`config.mk`:
```
export PLATFORM = ihp-sg13g2
export DESIGN_NAME = wma_filter_mac
export DESIGN_NICKNAME = d
export VERILOG_FILES = /design/src/rtl/wma_filter_mac.sv
export SDC_FILE = /design/constraint.sdc
export NUM_CORES = 1
export LEC_CHECK = 0
export BUFFER_PORTS_ARGS = -buffer_cell sg13g2_buf_2
export CAP_MARGIN = 20
export CELL_PAD_IN_SITES_DETAIL_PLACEMENT = 1
export CELL_PAD_IN_SITES_GLOBAL_PLACEMENT = 1
export CORE_MARGIN = 20
export CORE_UTILIZATION = 46
export CTS_CLUSTER_SIZE = 8
export DETAILED_ROUTE_END_ITERATION = 8
export PLACE_DENSITY = 0.92
export RECOVER_POWER = 25
export SLEW_MARGIN = 10
export SYNTH_ARGS = -nofsm -noshare
export SYNTH_HDL_FRONTEND = slang
export SYNTH_SLANG_ARGS = --single-unit
export TNS_END_PERCENT = 20
```
`constraint.sdc`:
```
create_clock -name CLK -period 2.5 [get_ports CLK]
set_clock_uncertainty 0.2 [all_clocks]
set_input_delay 0.25 -clock CLK [delete_from_list [all_inputs] [get_ports CLK]]
set_output_delay 0.25 -clock CLK [all_outputs]
set_load 0.05 [all_outputs]
```
`src/rtl/wma_filter_mac.sv`:
```
// wma_filter_mac: weighted-moving-average filter built around one time-shared MAC.
// Each accepted sample shifts the delay line. The MAC then walks all TAPS weights,
// one tap per cycle, and the sum is normalised by a reciprocal multiply with
// rounding and saturation.
// Optional feature macro: WMA_COEF_PROG_EN adds run-time programmable weights
// through the coef_* ports. Without it the weights are the constants w[k]=TAPS-k.
module wma_filter_mac #(
  parameter int unsigned DATA_W     = 8,
  parameter int unsigned TAPS       = 8,
  parameter int unsigned COEF_W     = 8,
  parameter int unsigned NORM_MUL   = 1820,
  parameter int unsigned NORM_SHIFT = 16
) (
  input  logic                     CLK,
  input  logic                     RST,
  input  logic                     clr,
  input  logic                     in_valid,
  output logic                     in_ready,
  input  logic [DATA_W-1:0]        Xn,
  output logic                     out_valid,
  output logic [DATA_W-1:0]        Yn
`ifdef WMA_COEF_PROG_EN
  ,
  input  logic                     coef_we,
  input  logic [$clog2(TAPS)-1:0]  coef_addr,
  input  logic [COEF_W-1:0]        coef_data
`endif
);

  localparam int unsigned AW     = $clog2(TAPS);
  localparam int unsigned PROD_W = DATA_W + COEF_W;
  localparam int unsigned ACC_W  = PROD_W + AW;
  localparam int unsigned NORM_W = ACC_W + 32;

  typedef enum logic [1:0] {S_IDLE, S_MAC, S_NORM} state_e;

  state_e              state_q, state_d;
  logic [DATA_W-1:0]   x_q [TAPS];
  logic [ACC_W-1:0]    acc_q, acc_d;
  logic [AW-1:0]       k_q, k_d;
  logic [DATA_W-1:0]   yn_q;
  logic                out_valid_q;
  logic [COEF_W-1:0]   w [TAPS];
  logic [PROD_W-1:0]   prod;
  logic [NORM_W-1:0]   norm_full;
  logic [DATA_W-1:0]   norm_sat;
  logic                accept;

  // A clear in the same cycle wins over an incoming sample.
  assign accept    = in_valid && (state_q == S_IDLE) && !clr;
  assign in_ready  = (state_q == S_IDLE);
  assign out_valid = out_valid_q;
  assign Yn        = yn_q;

`ifdef WMA_COEF_PROG_EN
  logic [COEF_W-1:0] w_q [TAPS];

  // Weight registers: writable only in IDLE so one computation sees a stable set.
  always_ff @(posedge CLK or negedge RST) begin
    if (!RST) begin
      for (int k = 0; k < TAPS; k++) w_q[k] <= COEF_W'(TAPS - k);
    end else if (coef_we && (state_q == S_IDLE)) begin
      // The address decode only matches 0..TAPS-1, so out-of-range writes drop out.
      for (int k = 0; k < TAPS; k++) begin
        if (coef_addr == AW'(k)) w_q[k] <= coef_data;
      end
    end
  end

  // Expose the programmed weights to the MAC.
  always_comb begin
    for (int k = 0; k < TAPS; k++) w[k] = w_q[k];
  end
`else
  // Fixed linearly decaying weights; the newest sample carries the largest weight.
  always_comb begin
    for (int k = 0; k < TAPS; k++) w[k] = COEF_W'(TAPS - k);
  end
`endif

  // Product of the current tap. Operands are widened first so no bits are lost.
  assign prod = {{DATA_W{1'b0}}, w[k_q]} * {{COEF_W{1'b0}}, x_q[k_q]};

  // Reciprocal-multiply normalisation with round-half-up, then clamp to full scale.
  assign norm_full = ({32'b0, acc_q} * NORM_W'(NORM_MUL)
                      + (NORM_W'(1) << (NORM_SHIFT - 1))) >> NORM_SHIFT;
  assign norm_sat  = (norm_full > NORM_W'({DATA_W{1'b1}})) ? {DATA_W{1'b1}}
                                                           : norm_full[DATA_W-1:0];

  // Next-state logic for the IDLE -> MAC -> NORM sequence.
  always_comb begin
    // NOTE: every always_comb output gets a default first so no path infers a latch.
    state_d = state_q;
    acc_d   = acc_q;
    k_d     = k_q;
    unique case (state_q)
      S_IDLE: begin
        if (accept) begin
          state_d = S_MAC;
          acc_d   = '0;
          k_d     = '0;
        end
      end
      S_MAC: begin
        acc_d = acc_q + {{AW{1'b0}}, prod};
        k_d   = k_q + AW'(1);
        if (k_q == AW'(TAPS - 1)) state_d = S_NORM;
      end
      S_NORM:  state_d = S_IDLE;
      default: state_d = S_IDLE;
    endcase
    if (clr) begin
      state_d = S_IDLE;
      acc_d   = '0;
      k_d     = '0;
    end
  end

  // FSM, accumulator and tap-index registers.
  always_ff @(posedge CLK or negedge RST) begin
    if (!RST) begin
      state_q <= S_IDLE;
      acc_q   <= '0;
      k_q     <= '0;
    end else begin
      // NOTE: sequential state uses non-blocking assignments so all registers update together.
      state_q <= state_d;
      acc_q   <= acc_d;
      k_q     <= k_d;
    end
  end

  // Delay line: shifts on accept and is zero-filled by reset or clear.
  always_ff @(posedge CLK or negedge RST) begin
    if (!RST) begin
      // NOTE: this small delay-line array is reset because its zero history is observable.
      for (int i = 0; i < TAPS; i++) x_q[i] <= '0;
    end else if (clr) begin
      for (int i = 0; i < TAPS; i++) x_q[i] <= '0;
    end else if (accept) begin
      x_q[0] <= Xn;
      for (int i = 1; i < TAPS; i++) x_q[i] <= x_q[i-1];
    end
  end

  // Output register and one-cycle strobe. A clear suppresses the strobe; Yn holds.
  always_ff @(posedge CLK or negedge RST) begin
    if (!RST) begin
      yn_q        <= '0;
      out_valid_q <= 1'b0;
    end else begin
      out_valid_q <= (state_q == S_NORM) && !clr;
      if ((state_q == S_NORM) && !clr) yn_q <= norm_sat;
    end
  end

endmodule

```
==> results of run 1 <==
==> flip-flops by register name, indices dropped and copies added, names as in the netlist <==
register   flops
x_q           64
acc_q         19
Yn             8
k_q            3
state_q        2
out_valid      1
==> synth_stat cells, types with 23 or more instances <==
| cell type | n |
|---|---|
| a221oi_1 | 34 |
| inv_1 | 45 |
| a21o_1 | 30 |
| mux2_1 | 27 |
| or2_1 | 23 |
| xnor2_1 | 117 |
| buf_1 | 60 |
| and2_1 | 34 |
| buf_2 | 26 |
| xor2_1 | 34 |
| a22oi_1 | 42 |
| nand2b_1 | 27 |
| nor2_1 | 104 |
| nor2b_1 | 48 |
| nand2_1 | 227 |
| a21oi_1 | 148 |
| nand3_1 | 26 |
| o21ai_1 | 123 |
| dfrbpq_1 | 97 |
==> power by group <==
group,internal (mW),switching (mW),total [mW]
Clock,0.981,0.655,1.64
Combinational,0.310,0.508,0.817
Sequential,2.10,0.0176,2.12
Total,3.39,1.18,4.58
==> cells by family after synthesis <==
logic type	count (synthesis)	synth area share [%]
buffers and inverters	165	8.589
AOI/OAI and AO/OA	378	21.01
and+or+nand+nor	575	26.82
muxes	39	5.231
xor gates and xnor gates	151	12.11
DFF	97	26.25
==> cells in the final DEF (no fill, tap or decap), drive strengths merged <==
cell type | Yosys | routed
a21o | 30 | 30
a21oi | 149 | 149
a221oi | 34 | 34
a22oi | 42 | 42
and2 | 34 | 34
and3 | 11 | 11
and4 | 1 | 1
buf | 114 | 706
dfrbpq | 97 | 97
dlygate4sd3 | 0 | 11
inv | 51 | 66
mux2 | 27 | 27
mux4 | 12 | 12
nand2 | 228 | 228
nand2b | 28 | 28
nand3 | 26 | 26
nand3b | 6 | 6
nand4 | 9 | 9
nor2 | 104 | 104
nor2b | 51 | 51
nor3 | 23 | 23
nor4 | 22 | 22
o21ai | 123 | 123
or2 | 23 | 23
or3 | 3 | 3
or4 | 6 | 6
xnor2 | 117 | 117
xor2 | 34 | 34
==> stage by stage <==
step                      worst slack [ns]  cells  instance area, µm²  total power, mW
final                               -1.042   2023               23740            4.576
after global routing                -1.163   2023               23740            4.646
after CTS                          -0.5769   2016               23660            4.427
after detailed placement           -0.8231   1881               21560            2.769
after global placement             -0.5635   1881               21560            2.703
after floorplan                    -0.2104   1405               18120            2.509
==> layer usage <==
layer,wire length [µm],global-route usage [%]
Metal4,22800,9.869
Metal5,399,0.04213
Metal3,27050,19.76
Metal2,36040,48.50
==> worst min-delay path by stage <==
stage	startpoint	to
2_1_floorplan	x_q[0]	x_q[0]
3_3_place_gp	Yn[1]	Yn[1]
3_5_place_dp	Yn[7]	Yn[7]
4_1_cts	Xn[6]	x_q[62]
5_1_grt	in_valid	state_q[0]
6_report	in_valid	state_q[0]
==> repair_timing <==
| item | in CTS | in global routing |
|---|---|---|
| endpoints found under the hold margin | 9 | 1 |
| pin swaps | 71 | 24 |
| gates resized for setup | 65 | 10 |
| setup endpoints to repair | 23 | 24 |
| setup buffers | 93 | 7 |
| hold buffers | 10 | 1 |
==> critical path: stages, from the launching register on <==
cell and delay, ns:
dfrbpq_2 0.22, buf_1 0.13, buf_2 0.16, buf_2 0.13
buf_1 0.10, nor2b_1 0.05, o21ai_1 0.14, mux2_1 0.16
a21o_1 0.16, a21oi_1 0.14, or2_1 0.21, a221oi_1 0.28
o21ai_1 0.14, and2_1 0.11, a221oi_1 0.19, xor2_1 0.19
nand4_1 0.21, buf_1 0.12, nor3_2 0.08, nor4_2 0.07
buf_8 0.10, a22oi_1 0.09
==> cell type report <==
type	instances	area (µm²)	share of cell area, %
flip-flops and latches	97	4768	20.09
inverters	51	293.9	1.238
clock inverters	15	81.65	0.3439
clock buffers	17	749.3	3.157
repair buffers	700	5804	24.45
multi-input cells	1143	12040	50.73
==> impl_metrics.tcl, run 1 <==
set metrics [dict create \
    rr_worst_depth 21 \
    worstMarginPinSlew_ns 0.4271 \
    cts_buffer_depth 2 \
    grt_max_degree 17 \
    htreeDepth 4 \
    setup_viol 24 \
    whs_ns 0.05276 \
    drt_pre_antenna_iters 5 \
    grt_usage_pct 18.43 \
    synth_area_um2 18110 \
    leakage_nw 763.6 \
    synth_top_cell_by_area "dfrbpq_1" \
    cp.arrival_ns 3.52 \
    wl_per_cell_um 42.65 \
    drt_wl_total_um 86290 \
    rsz0062_at_grt "true" \
    die_w_um 238.4 \
    rows 51 \
    synth_top_area_share_pct 26.25 \
    min-delay-path-class "input pin to flop" \
    clk_pin_slew_worst_paths_ns 0.03 \
    ys_seq_elements 97 \
    synthCells 1405 \
    die_area_um2 56830 \
    cp-start-kind "flop" \
    cp-end-kind "flop" \
    taps 0 \
    grt-ovfl-total 0 \
    path_class "flop to flop" \
    ios 22 \
    cts.sinks 97 \
    cts_tree "built" \
    antenna_left 0 \
    synth_area_leaders "dfrbpq_1 (26%), xnor2_1 (9.4%), nand2_1 (9.1%)" \
    vias 15990 \
    place_hpwl_um 48020 \
    regToRegEndpoint "Yn[4]" \
    critPathCapture "Yn[4]" \
    diodes 0 \
    grt_pass1_vias 14500 \
    period_share_pct 141.7 \
    vias_per_cell 7.906 \
    finalCriticalPeriod_ns 3.542 \
    drive_gt1_share_pct 10.97 \
    cap_violations 0 \
    status "finished, violations left" \
    drv_fanout 1 \
    slew_headroom_pct 82.97 \
    yosysWarnings 1 \
    finalHoldViolations 0 \
    area_delta_synth_final_pct 31.12 \
    synth_area_per_cell_um2 12.89 \
    die_h_um 238.4 \
    worstSkewPairLatency_ns 0.32 \
    worstSetupStartpoint "acc_q[5]" \
    finalSetupTns_ns -21.61 \
    setup_ws_ns -1.042 \
    synth.distinct_cells 39 \
    nNetsFinal 2022 \
    numCtsBuffers 17 \
    finish.utilization_pct 62.27 \
    routabilityCongestion 0.5000 \
    fill_cells 2864 \
    core_area_um2 38120 \
    cts_root_buf "buf_8" \
    ff2ff_setup_slack_ns -1.04 \
    drc_errors 0 \
    power.density_nw_per_um2 192.8 \
    hold_path_depth 3 \
    drtIter0Drc 2156 \
    grt_first_pass_wirelength_um 117700 \
    slew_viol_final 0 \
    ys.flop_type "dfrbpq_1" \
    irDropWorstVdd_mv 7.301 \
    violations "fanout limit, setup timing" \
    syn_nets 1417 \
    initial_core_util_pct 47.49 \
    max_freq_mhz 282.3 \
    antenna_found_initial 1 \
    crit_required_ns 2.48 \
    crit_fanout 8 \
    synth.yosys.seq_area_share_pct 26.25 \
    r2r-start "acc_q[5]" \
    io_buffers 21 \
]
(Power assumes the default switching activity.)
==> inputs of run 2 (changes only) <==
--- a/config.mk
+++ b/config.mk
@@ -13,7 +13,7 @@
 export CORE_UTILIZATION = 46
 export CTS_CLUSTER_SIZE = 8
 export DETAILED_ROUTE_END_ITERATION = 8
-export PLACE_DENSITY = 0.92
+export PLACE_DENSITY_LB_ADDON = 0.1
 export RECOVER_POWER = 25
 export SLEW_MARGIN = 10
 export SYNTH_ARGS = -nofsm -noshare
==> impl_metrics.tcl, run 2 (same netlist as run 1, synthesis figures left out) <==
set metrics [dict create \
    cts.sinks 97 \
    cap_violations 0 \
    min-delay-path-class "flop to flop" \
    seq_area_um2 4777 \
    finalCriticalPeriod_ns 3.181 \
    internal_power_mw 3.404 \
    power_mw 4.409 \
    slowest_stage "dfrbpq_2" \
    cts_buffer_depth 2 \
    irDropWorstVdd_mv 7.205 \
    place_area_um2 21890 \
    crit_chain "buf_2 -> buf_1 -> nor2b_2 -> a221oi_1 -> a221oi_1 -> xnor2_1 -> inv_2 -> xnor2_1 -> nor4_1 -> a22oi_1 -> buf_1 -> o21ai_1 -> buf_2 -> xor2_1 -> nand3_1 -> nor3_2 -> nor4_2 -> buf_8 -> a22oi_1" \
    seqPwrFrac_pct 48.1 \
    crit_required_ns 2.47 \
    worstSkewPairLatency_ns 0.32 \
    max_freq_mhz 314.4 \
    fill_cells 2942 \
    status "finished, violations left" \
    drv_fanout 1 \
    finalHoldViolations 0 \
    power.density_nw_per_um2 183.0 \
    layout_commonest_cell "buf_1" \
    p_switching_mw 1.004 \
    rr_worst_depth 19 \
    vias_per_cell 6.475 \
    nNetsFinal 2075 \
    grt-ovfl-total 0 \
    slew_viol_final 0 \
    ff2ff_setup_slack_ns -0.68 \
    drtIter0Drc 1141 \
    hold_start "Yn[6]" \
    drt_wl_total_um 60070 \
    grt_usage_pct 12.40 \
    routabilityCongestion 0.5007 \
    grt_first_pass_wirelength_um 84150 \
    leakage_nw 746.8 \
    vias 13440 \
    antenna_left 0 \
    numCtsBuffers 17 \
    cts_tree "built" \
    worstMarginPinSlew_ns 0.3698 \
    ios 22 \
    regToRegEndpoint "Yn[0]" \
    place_ws_ns -0.6162 \
    max_flop_register "x_q" \
    cp.arrival_ns 3.15 \
    die_h_um 238.4 \
    grt_pass1_vias 12290 \
    comb_power_share_pct 16.7 \
    core_area_um2 38120 \
    place_hpwl_um 40550 \
    setup_ws_ns -0.6808 \
    grt_max_degree 17 \
    cp-end-kind "flop" \
    slew_headroom_pct 85.25 \
    rsz0062_at_grt "true" \
    rows 51 \
    drt_pre_antenna_iters 5 \
    wl_per_cell_um 28.94 \
    area_delta_synth_final_pct 33.08 \
    io_buffers 21 \
    dr_wl_metal3_um 20230 \
    cp-start-kind "flop" \
    period_share_pct 127.2 \
    drc_errors 0 \
    die_area_um2 56830 \
    setup_viol 22 \
    diodes 0 \
    path_class "flop to flop" \
    taps 0 \
    hold_end "Yn[6]" \
    wl_metal4_um 6996 \
    violations "fanout limit, setup timing" \
    fin_area_um2 24100 \
    antenna_found_initial 0 \
    drive_gt1_share_pct 11.85 \
    cpPeakStageDelay_ns 0.24 \
    r2r-start "acc_q[3]" \
    layout_common_cells "buf_1 (587), nand2_1 (220), a21oi_1 (144)" \
    htreeDepth 4 \
    crit_fanout 7 \
    cts_root_buf "buf_8" \
    hold_path_depth 2 \
    finalSetupTns_ns -13.05 \
    multiInputGateArea_um2 11960 \
    drt-metal2-wl_um 32810 \
    pwr-share-clk_pct 35.2 \
    clk_pin_slew_worst_paths_ns 0.03 \
    whs_ns 0.09363 \
    largest_reg_flops 64 \
    die_w_um 238.4 \
    initial_core_util_pct 47.49 \
    switching_share_pct 22.77 \
]
## run 2: worst max-delay path by stage
| stage | startpoint | end | slack, ns | cells past startpoint |
|---|---|---|---|---|
| floorplan | acc_q[4] | Yn[0] | -0.21 | 17 |
| global placement | acc_q[3] | Yn[7] | -0.56 | 18 |
| detailed placement | acc_q[0] | Yn[7] | -0.62 | 18 |
| CTS | k_q[1] | acc_q[10] | -0.45 | 18 |
| global route | acc_q[8] | Yn[7] | -0.89 | 23 |
| finish | acc_q[3] | Yn[0] | -0.68 | 19 |
## run 2: final cells by class
class                           instances  area share, %
Multi-Input combinational cell       1143          49.64
Sequential cell                        97          19.83
Clock inverter                         15         0.3389
Clock buffer                           17          3.110
Timing Repair Buffer                  753          25.84
Inverter                               51          1.242
## run 2: timing repair
item	4_1_cts	5_1_grt
gates resized for setup	42	61
pin swaps	53	79
endpoints found under the hold margin	11	0
setup endpoints to repair	21	22
hold buffers	10	0
setup buffers	68	48
## run 2: power groups by stage
stage	logic, mW	clock network, mW	registers, mW
2_1_floorplan	0.376	0	2.13
3_3_place_gp	0.595	0	2.14
3_5_place_dp	0.615	0	2.14
4_1_cts	0.658	1.55	2.12
5_1_grt	0.791	1.64	2.12
6_report	0.737	1.55	2.12
## run 2: routing by layer
layer   vias to the layer above  track usage [%]  share of wire, %
Metal2                     6444            35.56                55
Metal3                      760            15.12                34
Metal4                        7            1.414                12
Metal1                     6232                -                 -
Metal5                        -                0             0.050
## run 2: worst max-delay path, delay by kind of cell (launching register included)
family	cells	cell delay [ns]
compound gates	5	0.65
xor+xnor	3	0.54
flops	1	0.24
buf+inv	6	0.67
simple gates	5	0.72
## run 2: per-stage QoR
stage | util [%] | std cells
floorplan | - | 1405
global placement | 57.41 | 1924
detailed placement | 57.41 | 1924
CTS | 61.78 | 2034
global route | 63.20 | 2076
finish | 63.20 | 2076
==> inputs of run 3 (changes only) <==
--- a/config.mk
+++ b/config.mk
@@ -5,12 +5,13 @@
 export SDC_FILE = /design/constraint.sdc
 export NUM_CORES = 1
 export LEC_CHECK = 0
+export ABC_AREA = 1
 export BUFFER_PORTS_ARGS = -buffer_cell sg13g2_buf_2
 export CAP_MARGIN = 20
 export CELL_PAD_IN_SITES_DETAIL_PLACEMENT = 1
 export CELL_PAD_IN_SITES_GLOBAL_PLACEMENT = 1
 export CORE_MARGIN = 20
-export CORE_UTILIZATION = 46
+export CORE_UTILIZATION = 44
 export CTS_CLUSTER_SIZE = 8
 export DETAILED_ROUTE_END_ITERATION = 8
 export PLACE_DENSITY_LB_ADDON = 0.1
@@ -19,4 +20,3 @@
 export SYNTH_ARGS = -nofsm -noshare
 export SYNTH_HDL_FRONTEND = slang
 export SYNTH_SLANG_ARGS = --single-unit
-export TNS_END_PERCENT = 20
==> impl_metrics.tcl, run 3 <==
set metrics [dict create \
    path_class "flop to flop" \
    initial_core_util_pct 44.99 \
    synth_comb_area_leader "simple AND/OR/NAND/NOR gates" \
    grt_pass1_vias 11060 \
    core_area_um2 36290 \
    drt_pre_antenna_iters 5 \
    antenna_left 0 \
    grt_max_degree 17 \
    max_flop_register "x_q" \
    drc_errors 0 \
    pwr-share-clk_pct 22.6 \
    vias 11410 \
    multiInputGateArea_um2 10440 \
    switching_share_pct 34.10 \
    synth_top_area_share_pct 29.11 \
    htreeDepth 4 \
    synth.most_common_cell "nand2_1" \
    min-delay-path-class "flop to flop" \
    synth.yosys.seq_area_share_pct 29.11 \
    ios 22 \
    slew_viol_final 0 \
    rows 50 \
    fin_area_um2 22290 \
    finalHoldViolations 0 \
    power_mw 6.772 \
    io_buffers 21 \
    violations "fanout limit, setup timing" \
    nNetsFinal 2035 \
    comb_power_share_pct 42.3 \
    drtIter0Drc 684 \
    power.density_nw_per_um2 303.8 \
    leakage_nw 736.2 \
    worst-path-buf-inv 7 \
    taps 0 \
    clk_pin_slew_worst_paths_ns 0.03 \
    largest_reg_flops 64 \
    place_area_um2 19810 \
    ys.flop_type "dfrbpq_1" \
    dp_cells 1890 \
    syn_nets 1415 \
    crit_fanout 6 \
    antenna_found_initial 0 \
    slew_headroom_pct 81.36 \
    worstMarginPinSlew_ns 0.4675 \
    routabilityCongestion 0.4825 \
    numCtsBuffers 17 \
    status "finished, violations left" \
    irDropWorstVdd_mv 6.173 \
    cpPeakStageDelay_ns 0.24 \
    seqPwrFrac_pct 35.1 \
    drt_wl_total_um 46090 \
    worstSkewPairLatency_ns 0.31 \
    fill_cells 2898 \
    max_freq_mhz 297.4 \
    synthCells 1403 \
    cap_violations 0 \
    place_hpwl_um 32720 \
    instances_no_fill 2036 \
    cp-end-kind "flop" \
    finalCriticalPeriod_ns 3.362 \
    slowest_stage "dfrbpq_2" \
    p_switching_mw 2.309 \
    cts_root_buf "buf_8" \
    setup_ws_ns -0.8621 \
    die_h_um 232.6 \
    crit_required_ns 2.48 \
    synth_area_leaders "dfrbpq_1 (29%), nand2_1 (12%), nand3_1 (7.8%)" \
    cp.arrival_ns 3.34 \
    synth.distinct_cells 33 \
    layout_common_cells "buf_1 (569), nand2_1 (211), inv_1 (176)" \
    drive_gt1_share_pct 15.82 \
    finish.utilization_pct 61.43 \
    cp-start-kind "flop" \
    layout_commonest_cell "buf_1" \
    synthSimpleGateAreaFrac_pct 37.69 \
    cp_top_family "simple AND/OR/NAND/NOR gates" \
    diodes 0 \
    synth_top_cell_by_area "dfrbpq_1" \
    grt-ovfl-total 0 \
    ys_seq_elements 97 \
    vias_per_cell 5.605 \
    die_w_um 232.6 \
    synth_area_per_cell_um2 11.64 \
    synthXorXnorAreaFrac_pct 9.692 \
    die_area_um2 54110 \
    synth_area_um2 16320 \
    synth_mux_area_share_pct 0 \
    internal_power_mw 4.462 \
    synth_compound_area_share_pct 13.28 \
    grt_usage_pct 10.76 \
    yosysWarnings 1 \
    cts_buffer_depth 2 \
    period_share_pct 134.5 \
    seq_area_um2 4774 \
    synthTopCellsByCount "nand2_1 (276), inv_1 (172), nand3_1 (140)" \
    cts.sinks 97 \
    rsz0062_at_grt "true" \
    setup_viol 22 \
    whs_ns 0.09762 \
    wl_per_cell_um 22.64 \
    grt_first_pass_wirelength_um 70150 \
    crit_path_frequent_cell "nand2_2" \
    cts_tree "built" \
    drv_fanout 1 \
    area_delta_synth_final_pct 36.55 \
]
==> run 3: worst paths after layout <==
kind / to / slack, ns / cells past startpoint / from
max: acc_q[18] / -0.86 / 32 / k_q[1]
min: Yn[7] / 0.1 / 2 / Yn[7]
max reg2reg: acc_q[18] / -0.86 / 32 / k_q[1]
min reg2reg: Yn[7] / 0.1 / 2 / Yn[7]
max in group asynchronous: x_q[27] / 0.82 / 5 / RST
min in group asynchronous: x_q[26] / 0.48 / 2 / RST
==> run 3: tightest hold or removal path: cells and delay by family (launching register included) <==
| family | cells | cell delay, ns |
|---|---|---|
| flip-flops | 1 | 0.18 |
| AND/OR/NAND/NOR | 2 | 0.08 |
==> run 3: layer usage <==
| layer | routed length [µm] | track usage [%] | vias up |
|---|---|---|---|
| Metal5 | 68 | 0 | - |
| Metal4 | 2467 | 0.5954 | 6 |
| Metal3 | 15800 | 13.34 | 335 |
| Metal2 | 27750 | 31.23 | 5246 |
| Metal1 | - | - | 5824 |
==> run 3: power groups by stage <==
stage	Sequential, mW	Clock [mW]	Combinational (mW)
global placement	2.38	0	2.31
floorplan	2.45	0	1.49
finish	2.38	1.53	2.87
CTS	2.37	1.55	2.65
global route	2.39	1.62	3.14
detailed placement	2.39	0	2.41
==> run 3: through the flow <==
stage	TNS (ns)	setup WS (ns)
after global placement	-9.774	-0.6280
after detailed placement	-12.83	-0.7687
after CTS	-9.672	-0.6224
final	-14.11	-0.8621
after global routing	-19.95	-1.166
after floorplan	-3.948	-0.2897
==> run 3: cells by family (layout without fill, tap and decap cells) <==
group / after synthesis / count (layout)
AND/OR/NAND/NOR: 736 / 736
buffers and inverters: 237 / 870
AO/OA/AOI/OAI: 224 / 224
XOR/XNOR: 109 / 109
flip-flops: 97 / 97
==> run 3: area by class of cell <==
type	instances	share of cell area, %
Multi-Input combinational cell	1069	46.82
Timing Repair Buffer	651	23.09
Inverter	187	4.941
Clock inverter	15	0.3663
Clock buffer	17	3.362
Sequential cell	97	21.42
==> run 3: what timing repair did <==
item                                    4_1_cts  5_1_grt
pin swaps                                    47       94
resized for setup                            87       92
endpoints found under the setup margin       22       24
endpoints found under the hold margin        14        0
hold buffers                                 11        0
setup buffers                                64       48
